===== src/rtl/muxn_pkg.sv =====
// Shared definitions for the muxn_scan channel selector: FSM state encoding
// and the select-width helper.
package muxn_pkg;

  typedef enum logic [1:0] {
    S_IDLE   = 2'd0,
    S_MANUAL = 2'd1,
    S_SCAN   = 2'd2
  } state_t;

  // Bits needed to address n channels, never less than one.
  function automatic int clog2(input int n);
    int r;
    r = 0;
    while ((1 << r) < n) r++;
    return (r < 1) ? 1 : r;
  endfunction

endpackage


===== src/rtl/scan_counter.sv =====
// Dwell counter and channel index for scan mode. The index walks 0..N-1 and
// advances once every DWELL cycles of run.
module scan_counter
  import muxn_pkg::*;
#(
  parameter int N     = 8,
  parameter int DWELL = 1,
  localparam int SELW = clog2(N)
) (
  input  logic            clk,
  input  logic            rst,
  input  logic            run,
  input  logic            restart,
  output logic [SELW-1:0] idx,
  output logic            last,
  output logic            wrap
);

  localparam logic [7:0]      DW_LAST  = 8'(DWELL - 1);
  localparam logic [SELW-1:0] IDX_LAST = SELW'(N - 1);

  logic [7:0] dwell;

  assign last = (dwell == DW_LAST);
  assign wrap = last && (idx == IDX_LAST);

  // Explicit compare-and-clear so non-power-of-two N never reaches codes >= N.
  always_ff @(posedge clk or posedge rst) begin
    if (rst) begin
      idx   <= '0;
      dwell <= '0;
    end else if (restart) begin
      idx   <= '0;
      dwell <= '0;
    end else if (run) begin
      if (last) begin
        dwell <= '0;
        idx   <= (idx == IDX_LAST) ? '0 : idx + 1'b1;
      end else begin
        dwell <= dwell + 8'd1;
      end
    end
  end

endmodule


===== src/rtl/muxn_scan.sv =====
// Registered N-channel, W-bit multiplexer with manual select and automatic
// scan. Handshake: valid is high for exactly the cycles where y holds a legal,
// enabled sample; there is no ready, consumers simply sample when valid is set.
module muxn_scan
  import muxn_pkg::*;
#(
  parameter int N     = 8,
  parameter int W     = 1,
  parameter int DWELL = 1,
  localparam int SELW = clog2(N)
) (
  input  logic            clk,
  input  logic            rst,
  input  logic [N*W-1:0]  din,
  input  logic [SELW-1:0] sel,
  input  logic            mode,
  input  logic            en,
  output logic [W-1:0]    y,
  output logic [SELW-1:0] sel_out,
  output logic            valid,
  output logic            wrap,
  output logic            err,
  output logic [1:0]      state
);

  state_t          state_q, state_d;
  logic [W-1:0]    y_d;
  logic [SELW-1:0] sel_out_d;
  logic            valid_d, wrap_d, err_d;
  logic [SELW-1:0] idx;
  logic            cnt_last, cnt_wrap;
  logic            sel_ok;

  function automatic logic [W-1:0] pick(input logic [N*W-1:0] d,
                                        input logic [SELW-1:0] s);
    logic [W-1:0] r;
    r = '0;
    for (int k = 0; k < N; k++)
      if (int'(s) == k) r = d[k*W +: W];
    return r;
  endfunction

  // Manual mode clears the scan position, so only an en=0 pause resumes it.
  scan_counter #(.N(N), .DWELL(DWELL)) u_cnt (
    .clk     (clk),
    .rst     (rst),
    .run     (en & mode),
    .restart (en & ~mode),
    .idx     (idx),
    .last    (cnt_last),
    .wrap    (cnt_wrap)
  );

  assign sel_ok = int'(sel) < N;
  assign state  = state_q;

  always_comb begin
    state_d   = S_IDLE;
    y_d       = y;
    sel_out_d = sel_out;
    valid_d   = 1'b0;
    wrap_d    = 1'b0;
    err_d     = 1'b0;
    if (en) state_d = mode ? S_SCAN : S_MANUAL;
    case (state_d)
      S_MANUAL: begin
        sel_out_d = sel;
        if (sel_ok) begin
          y_d     = pick(din, sel);
          valid_d = 1'b1;
        end else begin
          y_d   = '0;
          err_d = 1'b1;
        end
      end
      S_SCAN: begin
        y_d       = pick(din, idx);
        sel_out_d = idx;
        valid_d   = 1'b1;
        wrap_d    = cnt_wrap & cnt_last;
      end
      default: ;
    endcase
  end

  always_ff @(posedge clk or posedge rst) begin
    if (rst) begin
      state_q <= S_IDLE;
      y       <= '0;
      sel_out <= '0;
      valid   <= 1'b0;
      wrap    <= 1'b0;
      err     <= 1'b0;
    end else begin
      state_q <= state_d;
      y       <= y_d;
      sel_out <= sel_out_d;
      valid   <= valid_d;
      wrap    <= wrap_d;
      err     <= err_d;
    end
  end

endmodule

===== config.mk =====
export PLATFORM = asap7
export DESIGN_NAME = muxn_scan
export DESIGN_NICKNAME = d
export VERILOG_FILES = /design/src/rtl/muxn_pkg.sv /design/src/rtl/scan_counter.sv /design/src/rtl/muxn_scan.sv
export SDC_FILE = /design/constraint.sdc
export NUM_CORES = 1
export LEC_CHECK = 0
export BUFFER_PORTS_ARGS = -buffer_cell BUFx2_ASAP7_75t_R
export CAP_MARGIN = 20
export CORE_MARGIN = 1
export CORE_UTILIZATION = 60
export CORNER = BC
export DETAILED_ROUTE_END_ITERATION = 7
export PLACE_DENSITY = 0.95
export SLEW_MARGIN = 5
export SYNTH_ARGS = -nofsm -noshare
export SYNTH_HDL_FRONTEND = slang
export SYNTH_SLANG_ARGS = --single-unit

===== constraint.sdc =====
# times in ps, capacitances in fF
create_clock -name clk -period 420 [get_ports clk]
set_input_delay 42 -clock clk [delete_from_list [all_inputs] [get_ports clk]]
set_output_delay 42 -clock clk [all_outputs]
set_load 0.5 [all_outputs]

# ---- Yosys cells after proc, flatten, opt, wreduce, memory -nomap -nowiden
# Index checks and enable logic that the tools add are counted.
dict set report totals {
  elab_cells 68
  out_inout_bits 9
  in_bits 15
  register_bits 19
}
dict set report classes {
  mux 29
  eq_ne 17
  bitwise_logic 4
  n_reduce_logical 9
  add_sub_neg 2
}
# cell n
set op_table {}
lappend op_table {{3-bit equality test, second input constant} 9}
lappend op_table {{8-bit two-way mux} 3}
lappend op_table {{1-bit two-way mux} 18}
lappend op_table {{3-bit by 2-bit equality test with 1-bit output, second input constant} 4}
lappend op_table {{3-bit two-way mux} 4}
lappend op_table {{8-bit by 1-bit adder with 8-bit output, second input constant} 1}
lappend op_table {{8-bit logical NOT} 1}
lappend op_table {{3-bit by 1-bit equality test with 1-bit output, second input constant} 2}
lappend op_table {{3-bit logical NOT} 2}
lappend op_table {{3-bit one-hot mux with 2 select lines} 1}
lappend op_table {{2-bit nonzero test} 3}
lappend op_table {{2-bit two-way mux} 2}
lappend op_table {{3-bit by 1-bit adder with 3-bit output, second input constant} 1}
lappend op_table {{1-bit AND} 3}
lappend op_table {{2-bit by 1-bit equality test with 1-bit output, second input constant} 1}
lappend op_table {{2-bit equality test, second input constant} 1}
lappend op_table {{1-bit one-hot mux with 2 select lines} 1}
lappend op_table {{2-bit AND reduction} 1}
lappend op_table {{2-bit OR reduction} 1}
lappend op_table {{1-bit logical AND} 1}
lappend op_table {{1-bit NOT} 1}

# ---- Longest topological paths before layout
# Gate-level depths: netlist of the first run.
dict set report depth {
  ltp_word 10
  depth_mapped 6
  depth_no_buf 5
}

# ---- Modules after synthesis
# A second synthesis of the first run with hierarchy kept.
dict set report unflattened {
  cells_unflattened 127
  area_unflattened_um2 16.650
}
# mod cells_each seq_area_each_um2 area_each_um2 n_inst
set modules_own_cells {}
lappend modules_own_cells {scan_counter 59 4.170 8.821 1}
lappend modules_own_cells {muxn_scan 68 3.033 7.829 1}

# ---- Least setup slack after synthesis of the first run
# Ideal clock, no wire load.
dict set report synth_timing {
  path_kind {reg2reg}
  startpoint {register u_cnt.dwell[0]}
  endpoint {register u_cnt.dwell[7]}
  t_required_ps 405.1
  setup_ps 14.9
  path_slack_ps 238.4
  n_path_buf 0
  t_arrival_ps 166.7
  period_less_slack_ps 181.6
  stages_incl_launch_ff 6
  path_cell_list {DFFASRHQNx1 OR4x1 OR3x1 OR3x1 XNOR2x1 NOR2x2}
}
dict set report synth_between {
  elab_chain_cells 4
  word_cells_on_any_way 5
  classes_between {add/sub (1); mux (3); reduce/logical (1)}
}
# item line_no
set synth_rtl {}
lappend synth_rtl {{from (decl)} scan_counter.sv:22} ;# logic [7:0] dwell;
lappend synth_rtl {{from (signal assigned)} scan_counter.sv:40} ;# dwell <= dwell + 8'd1;
lappend synth_rtl {{8-bit by 1-bit adder with 8-bit output or 8-bit logical NOT (tied branches)} {scan_counter.sv:40, scan_counter.sv:24}}
lappend synth_rtl {{8-bit two-way mux (*)} scan_counter.sv:36} ;# if (last) begin
lappend synth_rtl {{8-bit two-way mux (*)} scan_counter.sv:35} ;# end else if (run) begin
lappend synth_rtl {{8-bit two-way mux (*)} scan_counter.sv:32} ;# end else if (restart) begin
# Every way passes the cells marked *; elsewhere a longest branch is shown, timed or not. The select of a mux whose other input is x is not followed.
# A chain may end at the register's enable or synchronous reset.

# ---- Final worst setup path of the first run
# Ends and elaborated chain as after synthesis.

==> results.cfg, run 1 <==
[run_status]
outcome = finished, final reports clean

[clock_tree]
post_cts_resized = 0
clock_sinks = 19
root_buffer = BUFx2
cts_buffers = 3
clkTransAtPathRegs_ps = 25
clockBufferDepth = 2
htreeDepth = 1
tritoncts = done
clk_latency_ps = 34
cts_hold_buf = 0
postCtsSetupRepairBufs = 0

[finish]
drive_gt1_frac = 0.315
area_growth_pct = 20.4
antenna_cells = 0
multiInputGateArea_sq_um = 8.12
ff_latch_area_sq_um = 7.20
final_net_count = 184
instances_no_fill = 206
fillers = 125

[worst_setup_path]
slowest_delay_ps = 59
path_delay_family = simple AND/OR/NAND/NOR gates
cp_cell_sequence = OR4x1, OR3x1, OR3x1, XNOR2x1, NOR2x2
required_ps = 444
crit_slowest_cell = DFFASRHQNx1
critical_path_buf_inv_count = 0
cp_common_cell = OR3x1
critPathCaptureType = flop
critPathLaunchType = flop
critPathKind = flop to flop
critPathArrivalTime_ps = 216
cp_max_fo = 7

[sta]
tightest_slew_ps = 110
hold_violations = 0
fin_tns_setup_ps = 0
slew_headroom = 0.657
finalClockSkew_ps = 2.23
final.min_clock_period_ps = 192
fmax_mhz = 5210
fin_crit_sh = 0.457
finalSetupViolCount = 0
maxSlewViolCount = 0
rsz0062_at_grt = false

[place]
placed_cells = 202
hpwl_um = 227
io_buffers = 22
gp_congestion = 0.474

[synth]
syn-cell-area_sq_um = 16.9
synth_compound_area_frac = 0.269
syn_inst = 131
synth_comb_area_leader = compound AO/OA/AOI/OAI gates
yosysWarnings = 1
syn_area_per_cell_sq_um = 0.129
yosysUniqueCellTypes = 24
synth.ff_latch_count = 19
synth_xor_area_frac = 0.0199
ys_seq_area_frac = 0.427
synthSimpleGateAreaFrac = 0.193
synth-adder-area-share = 0

[detailed_routing]
post-route-drc-count = 0
first_iter_violations = 21
drt_first_pass_iters = 2
num_vias = 1243
avgRoutedWirePerCell_um = 1.38
antenna_left = 0
routed_via_density = 6.03
wl_um = 284

[global_route]
grt_use_total = 0.0743
overflow = 0
grt_pass1_wl_um = 500
grt_max_degree = 20
grt_pass1_vias = 1173

[floorplan]
core_area_sq_um = 26.9
die_x_um = 7.30
io-pin-count = 24
num_rows = 19
initial_utilization = 0.628
dieArea_sq_um = 53.3
die_h_um = 7.30

[pwr]
vdd_ir_drop_max_mv = 5.13
p_per_area_nw_per_um2 = 11600
total_leakage_power_uw = 0.00932

[hold_path]
hp-class = input pin to flop

[run]
drv_cap = 0
==> metal layers <==
metal	vias to the layer above	wire length [um]	global-route usage
M2	667	103	0.164
M3	74	142	0.148
M4	19	25	0.0203
M6	0	0	0
M5	0	13	0.0324
M1	483	-	-
M7	-	0	0
==> synthesized netlist by cell type <==
library cell | instances | area, sq um
BUFx2 | 7 | 0.510
AND3x1 | 1 | 0.0875
XNOR2x1 | 1 | 0.175
INVx1 | 22 | 0.962
TIELOx1 | 1 | 0.0437
OR2x2 | 5 | 0.437
TIEHIx1 | 1 | 0.0437
AND2x2 | 3 | 0.262
OR4x1 | 1 | 0.102
OR3x1 | 8 | 0.700
AO221x1 | 1 | 0.146
AOI21x1 | 1 | 0.117
AND4x1 | 4 | 0.408
XOR2x2 | 1 | 0.160
AO21x1 | 16 | 1.40
OA211x2 | 4 | 0.467
NAND2x1 | 9 | 0.787
DFFASRHQNx1 | 19 | 7.20
NOR2x2 | 1 | 0.146
NAND2x2 | 1 | 0.146
NOR2x1 | 2 | 0.175
AO22x1 | 1 | 0.131
OA21x2 | 12 | 1.22
OAI21x1 | 9 | 1.05
==> logic make-up after synthesis <==
logic type	count (synthesis)
flops	19
simple gates	35
buf+inv	29
xor+xnor	2
compound gates	44
other cells	2
==> path summary, 6_finish.rpt <==
path                           startpoint             end  slack [ps]  cells past startpoint
setup / recovery           u_cnt.dwell[0]  u_cnt.dwell[7]         228                      5
setup reg to reg           u_cnt.dwell[0]  u_cnt.dwell[7]         228                      5
min in group asynchronous             rst  u_cnt.dwell[7]          30                      2
max in group asynchronous             rst  u_cnt.dwell[2]         371                      2
hold reg to reg              u_cnt.idx[2]    u_cnt.idx[2]          46                      1
hold / removal                         en           valid          12                      1
==> cells in the final DEF, fill, tap and decap left out <==
cell type    synthesis  layout
INVx1               22      22
OA211x2              4       4
NAND2x2              1       1
AOI21x1              1       1
OA21x2              12      12
AO22x1               1       1
XNOR2x1              1       1
AND2x2               3       3
DFFASRHQNx1         19      19
TIELOx1              1       1
NOR2x2               1       1
OAI21x1              9       9
XOR2x2               1       1
OR2x2                5       5
AO21x1              16      16
AO221x1              1       1
TIEHIx1              1      19
NOR2x1               2       2
AND4x1               4       4
OR4x1                1       1
BUFx12               0       1
BUFx2                7      25
AND3x1               1       1
NAND2x1              9       9
OR3x1                8       8
==> power breakdown <==
group / total [uW] / switching [uW] / internal, uW
Clock: 47.4 / 21.6 / 25.8
Sequential: 100 / 25.3 / 75.1
Combinational: 88.9 / 38.6 / 50.3
Total: 237 / 85.4 / 151
==> area by class of cell <==
type                    count  share of cell area
multi-input cells          81               0.400
flip-flops and latches     19               0.354
repair buffers             22              0.0789
well taps                  38              0.0545
inverters                  22              0.0473
tie cells                  20              0.0430
clock buffers               4              0.0222
==> sequential cells by signal (all words and copies together), names as in the netlist <==
register and count:
sel_out 3, state 2, u_cnt.dwell 8, u_cnt.idx 3, valid 1, wrap 1, y 1
==> metrics by stage <==
| step | util | instance area (sq um) | hold slack, ps | power (uW) | worst slack [ps] |
|---|---|---|---|---|---|
| 6_report | 0.756 | 20.3 | 12.0 | 237 | 228 |
| 5_1_grt | 0.756 | 20.3 | 10.7 | 245 | 223 |
| 4_1_cts | 0.756 | 20.3 | 11.6 | 237 | 228 |
| 3_5_place_dp | 0.740 | 19.9 | 44.8 | 190 | 231 |
| 3_3_place_gp | 0.740 | 19.9 | 44.3 | 188 | 235 |
| 2_1_floorplan | - | 17.7 | 32.0 | 178 | 238 |
(Power assumes the default switching activity.)
==> inputs of run 2 (changes only) <==
ABC_AREA = 1   (was default)
CORE_UTILIZATION = 56   (was 60)
PLACE_DENSITY = 0.89   (was 0.95)
clock period = 195 ps   (was 420 ps; I/O delays follow)
==> run 2 against run 1 <==
Effect of this change: first-iteration DRC count increased by 14%; cell area increased by 11%; hold slack got worse by 10 ps; synthesized area increased by 12%; global-route usage decreased by 0.43 points; die area increased by 14%; critical path type unchanged.
==> results.cfg, run 2 <==
[run_status]
outcome = finished, final reports clean

[synth]
synth_xor_area_frac = 0.0339
synthSimpleGateAreaFrac = 0.273
synth_comb_area_leader = simple AND/OR/NAND/NOR gates
synth_compound_area_frac = 0.206
ys_seq_area_frac = 0.381
yosys-top-cells-area = DFFASRHQNx1 38%, NAND2x1 6.9%, AOI21x1 5.6%
synth_area_leader_cell = DFFASRHQNx1
yosysWarnings = 1
syn-cell-area_sq_um = 18.9
yosysUniqueCellTypes = 33
yosys-top-cells-count = 23 x INVx1, 19 x DFFASRHQNx1, 15 x NAND2x1
syn_area_per_cell_sq_um = 0.134
synth.ff_latch_count = 19
syn_inst = 141
yosysTopAreaCellShare = 0.381
yosysMostFrequentCell = INVx1
synth-adder-area-share = 0
synth_flop_cell = DFFASRHQNx1
synthArstFlopShare = 1.00

[sta]
fin_crit_sh = 0.818
hold_violations = 0
tightest_slew_ps = 119
fin_tns_setup_ps = 0
final.min_clock_period_ps = 159
slew_headroom = 0.627
maxSlewViolCount = 0
rsz0062_at_grt = false
finalSetupViolCount = 0
finalClockSkew_ps = 4.26
fmax_mhz = 6270

[clock_tree]
root_buffer = BUFx2
tritoncts = done
htreeDepth = 1
clkTransAtPathRegs_ps = 29
clk_latency_ps = 36
cts_hold_buf = 2
post_cts_resized = 0
postCtsSetupRepairBufs = 0
clock_sinks = 19
clockBufferDepth = 2
cts_buffers = 3

[global_route]
grt_max_degree = 20
overflow = 0
grt_pass1_wl_um = 535
grt_use_total = 0.0699
grt_pass1_vias = 1213

[detailed_routing]
drt_first_pass_iters = 3
first_iter_violations = 24
avgRoutedWirePerCell_um = 1.37
antenna_left = 0
num_vias = 1227
wl_um = 310
routed_via_density = 5.43
post-route-drc-count = 0

[pwr]
p_per_area_nw_per_um2 = 20200
vdd_ir_drop_max_mv = 9.29
total_leakage_power_uw = 0.0109

[worst_setup_path]
crit_slowest_cell = DFFASRHQNx1
critPathArrivalTime_ps = 185
slowest_delay_ps = 70
required_ps = 220
cp_common_cell = NAND2x1
critical_path_buf_inv_count = 1
cp_cell_sequence = INVx3, NAND2x1, NAND2x1, AOI21x1, AOI21x1, NAND2x1, NAND2x1
cp_max_fo = 8
critPathKind = flop to flop
critPathLaunchType = flop
critPathCaptureType = flop
path_delay_family = flip-flops

[floorplan]
dieArea_sq_um = 61.0
num_rows = 21
die_x_um = 7.81
initial_utilization = 0.577
core_area_sq_um = 32.8
die_h_um = 7.81
io-pin-count = 24

[finish]
biggestRegsByFlops = u_cnt.dwell (8), sel_out (3), u_cnt.idx (3)
final_cell_mix = 27 x BUFx2, 23 x INVx1, 19 x DFFASRHQNx1, 19 x TIEHIx1, 15 x NAND2x1
design_area_sq_um = 22.6
final_net_count = 200
mostFrequentLayoutCell = BUFx2
area_growth_pct = 19.7
largest-register = u_cnt.dwell
drive_gt1_frac = 0.353
antenna_cells = 0
largest_reg_flops = 8

[place]
io_buffers = 22
gp_congestion = 0.492
place_area_sq_um = 22.2
hpwl_um = 260

[run]
drv_cap = 0

[hold_path]
hp-class = input pin to flop
## run 2: changes by cell type after synthesis, sizes merged, moves of 8 or more
cell	change
NAND2	+10
OA21	-8
NOR2	+12
AOI21	+8
AO21	-12
## run 2: kinds of logic (layout without fill, tap and decap cells)
logic type / Yosys count / after routing
other cells: 2 / 20
flops: 19 / 19
buf+inv: 33 / 58
simple gates: 50 / 50
xor+xnor: 4 / 4
compound gates: 33 / 33
## run 2: per-stage QoR
step / setup WS (ps) / total power, uW / hold slack [ps] / utilization / instances
after floorplan: 52.7 / 354 / 9.53 / - / 159
after global placement: 44.0 / 379 / 39.4 / 0.677 / 220
after CTS: 37.0 / 458 / 1.51 / 0.691 / 226
after detailed placement: 39.3 / 384 / 39.5 / 0.677 / 220
final: 35.6 / 457 / 1.87 / 0.691 / 226
after global routing: 31.3 / 474 / 0.485 / 0.691 / 226
## run 2: layout make-up
class                           instances  area, sq um
Fill cell                             193         10.1
Multi-Input combinational cell         87         9.70
Sequential cell                        19         7.20
Timing Repair Buffer                   25         1.84
Inverter                               29         1.50
Tap cell                               42         1.22
Tie cell                               20        0.875
Clock buffer                            3        0.219
Clock inverter                          1       0.0875
## run 2: report_power, final
group	internal, uW	switching [uW]	total [uW]	leakage, uW
clock	24.4	51.4	75.8	0.000196
combinational	94.3	117	211	0.00866
sequential	136	34.4	170	0.00201
## run 2: worst paths after layout
path	from	to	slack (ps)	cells past startpoint
setup / recovery	u_cnt.idx[0]	y	36	7
hold / removal	en	state[0]	2	3
setup reg to reg	u_cnt.idx[0]	y	36	7
hold reg to reg	u_cnt.dwell[6]	u_cnt.dwell[6]	47	1
max in group asynchronous	rst	u_cnt.dwell[3]	165	2
min in group asynchronous	rst	state[1]	6	2
## run 2: metal layers
metal | global-route usage | wire [um] | vias up
M6 | 0 | 0 | 0
M2 | 0.151 | 119 | 658
M4 | 0.0271 | 28 | 8
M5 | 0.0238 | 8 | 0
M3 | 0.142 | 154 | 57
M1 | - | - | 504
M7 | 0 | 0 | -
## run 2: worst register-to-register path: stages, from the launching register on
cell	delay, ps
DFFASRHQNx1	70
INVx3	21
NAND2x1	11
NAND2x1	10
AOI21x1	8
AOI21x1	11
NAND2x1	8
NAND2x1	9
==> inputs of run 3 (changes only) <==
clock period = 152 ps   (was 195 ps; I/O delays follow)
==> run 3 against run 2 <==
Effect of this change: hold slack better by 0.31 ps; cell area increased by 4.2%; final cell count increased by 4.4%; register-to-register slack worse by 31 ps; clock-buffer cell count rose by 1; maximum frequency grew 7.9%; clock power up 24%; via count grew 5.8%; power grew 36%; routed wire length grew 0.65%; first-iteration DRC count rose by 88%; non-clock buffer count grew 10; largest cell class unchanged; highest routed layer unchanged.
==> results.cfg, run 3 (synthesis results as in run 2) <==
[run_status]
outcome = finished, final reports clean

[pwr]
p_per_area_nw_per_um2 = 26300
p_int_uw = 361
p_seq_frac = 0.324
total_leakage_power_uw = 0.0121
power_uw = 622
sw_frac_of_total = 0.419
p_switching_uw = 260
clockPowerShare = 0.151
combPwrFrac = 0.525
vdd_ir_drop_max_mv = 12.9

[sta]
final.min_clock_period_ps = 148
fin_crit_sh = 0.972
fmax_mhz = 6770
holdWs_ps = 2.17
tightest_slew_ps = 117
rsz0062_at_grt = true
maxSlewViolCount = 0
finalSetupViolCount = 0
finalClockSkew_ps = 1.86
finalWorstSetupSlack_ps = 4.23
slew_headroom = 0.634
hold_violations = 0

[run]
drv_cap = 0

[detailed_routing]
first_iter_violations = 45
routed_via_density = 5.50
avgRoutedWirePerCell_um = 1.32
antenna_left = 0
drt_first_pass_iters = 4
wl_um = 312
post-route-drc-count = 0
num_vias = 1298

[finish]
biggestRegsByFlops = u_cnt.dwell (8), sel_out (3), u_cnt.idx (3)
fillers = 166
multiInputGateArea_sq_um = 9.70
ff_latch_area_sq_um = 7.20
final_net_count = 210
antenna_cells = 0
final_cell_mix = 29 x BUFx2, 23 x INVx1, 19 x DFFASRHQNx1, 19 x TIEHIx1, 15 x NAND2x1
mostFrequentLayoutCell = BUFx2
largest_reg_flops = 8
largest-register = u_cnt.dwell
instances_no_fill = 236
drive_gt1_frac = 0.387
area_growth_pct = 24.8

[clock_tree]
clk_latency_ps = 33
tritoncts = done
clockBufferDepth = 2
clock_sinks = 19
clkTransAtPathRegs_ps = 25
htreeDepth = 1
cts_buffers = 3
post_cts_resized = 0
root_buffer = BUFx2

[worst_setup_path]
required_ps = 174
cp_common_cell = NAND2x2
critPathLaunchType = flop
crit_slowest_cell = DFFASRHQNx1
reg2regPathDepth = 6
critPathArrivalTime_ps = 170
critPathCaptureType = flop
cp_max_fo = 4
cp_cell_sequence = AND2x2, NAND2x1, OAI21x1, NAND2x2, NAND2x2, NAND2x2
r2r_slack_ps = 4
slowest_delay_ps = 53
critPathKind = flop to flop

[place]
hpwl_um = 259
io_buffers = 22
placed_cells = 228
gp_congestion = 0.505
dp_slack_ps = 8.09

[floorplan]
io-pin-count = 24
initial_utilization = 0.577
dieArea_sq_um = 61.0
die_h_um = 7.81
die_x_um = 7.81
num_rows = 21
core_area_sq_um = 32.8

[global_route]
grt_pass1_vias = 1264
grt_pass1_wl_um = 554
overflow = 0
grt_max_degree = 20
grt_use_total = 0.0712

[hold_path]
hp-class = input pin to flop
hold_path_depth = 2
## run 3: metal layers
layer / up-vias / track usage / wire length [um]
M1: 524 / - / -
M7: - / 0 / 0
M4: 8 / 0.0194 / 35
M6: 0 / 0 / 0
M5: 0 / 0.0259 / 9
M3: 78 / 0.145 / 152
M2: 688 / 0.160 / 115
## run 3: power groups by stage
| stage | logic [uW] | clock network (uW) | registers, uW |
|---|---|---|---|
| after global placement | 317 | 0 | 205 |
| after floorplan | 247 | 0 | 207 |
| after CTS | 324 | 94.1 | 202 |
| after global routing | 342 | 98.8 | 204 |
| after detailed placement | 322 | 0 | 206 |
| final | 326 | 93.9 | 202 |
## run 3: stage by stage
step / utilization / cell area, sq um / setup TNS [ps]
6_report: 0.721 / 23.6 / 0
5_1_grt: 0.721 / 23.6 / -0.636
4_1_cts: 0.716 / 23.4 / 0
3_5_place_dp: 0.702 / 23.0 / 0
3_3_place_gp: 0.702 / 23.0 / 0
2_1_floorplan: - / 19.7 / 0
## run 3: final timing paths
kind,from,end
max,u_cnt.dwell[0],u_cnt.idx[1]
min,en,state[1]
max reg2reg,u_cnt.dwell[0],u_cnt.idx[1]
min reg2reg,u_cnt.dwell[6],u_cnt.dwell[6]
max in group asynchronous,rst,u_cnt.dwell[5]
min in group asynchronous,rst,wrap
## run 3: area by class of cell
type / count / area share
tap: 42 / 0.0519
sequential: 19 / 0.305
tie: 20 / 0.0371
clock buffer: 4 / 0.0124
multi-input combinational: 87 / 0.411
timing repair buffer: 35 / 0.119
inverter: 29 / 0.0636
## run 3: repair_timing
action / 4_1_cts / 5_1_grt
hold endpoints to repair: 3 / 1
hold buffers: 2 / 1
endpoints found under the setup margin: 0 / 3
setup buffers: 0 / 1
## run 3: critical path, delay by kind of cell, from the launching register on
kind,cells,cell delay (ps)
DFF,1,53
AOI/OAI and AO/OA,1,11
and+or+nand+nor,5,70
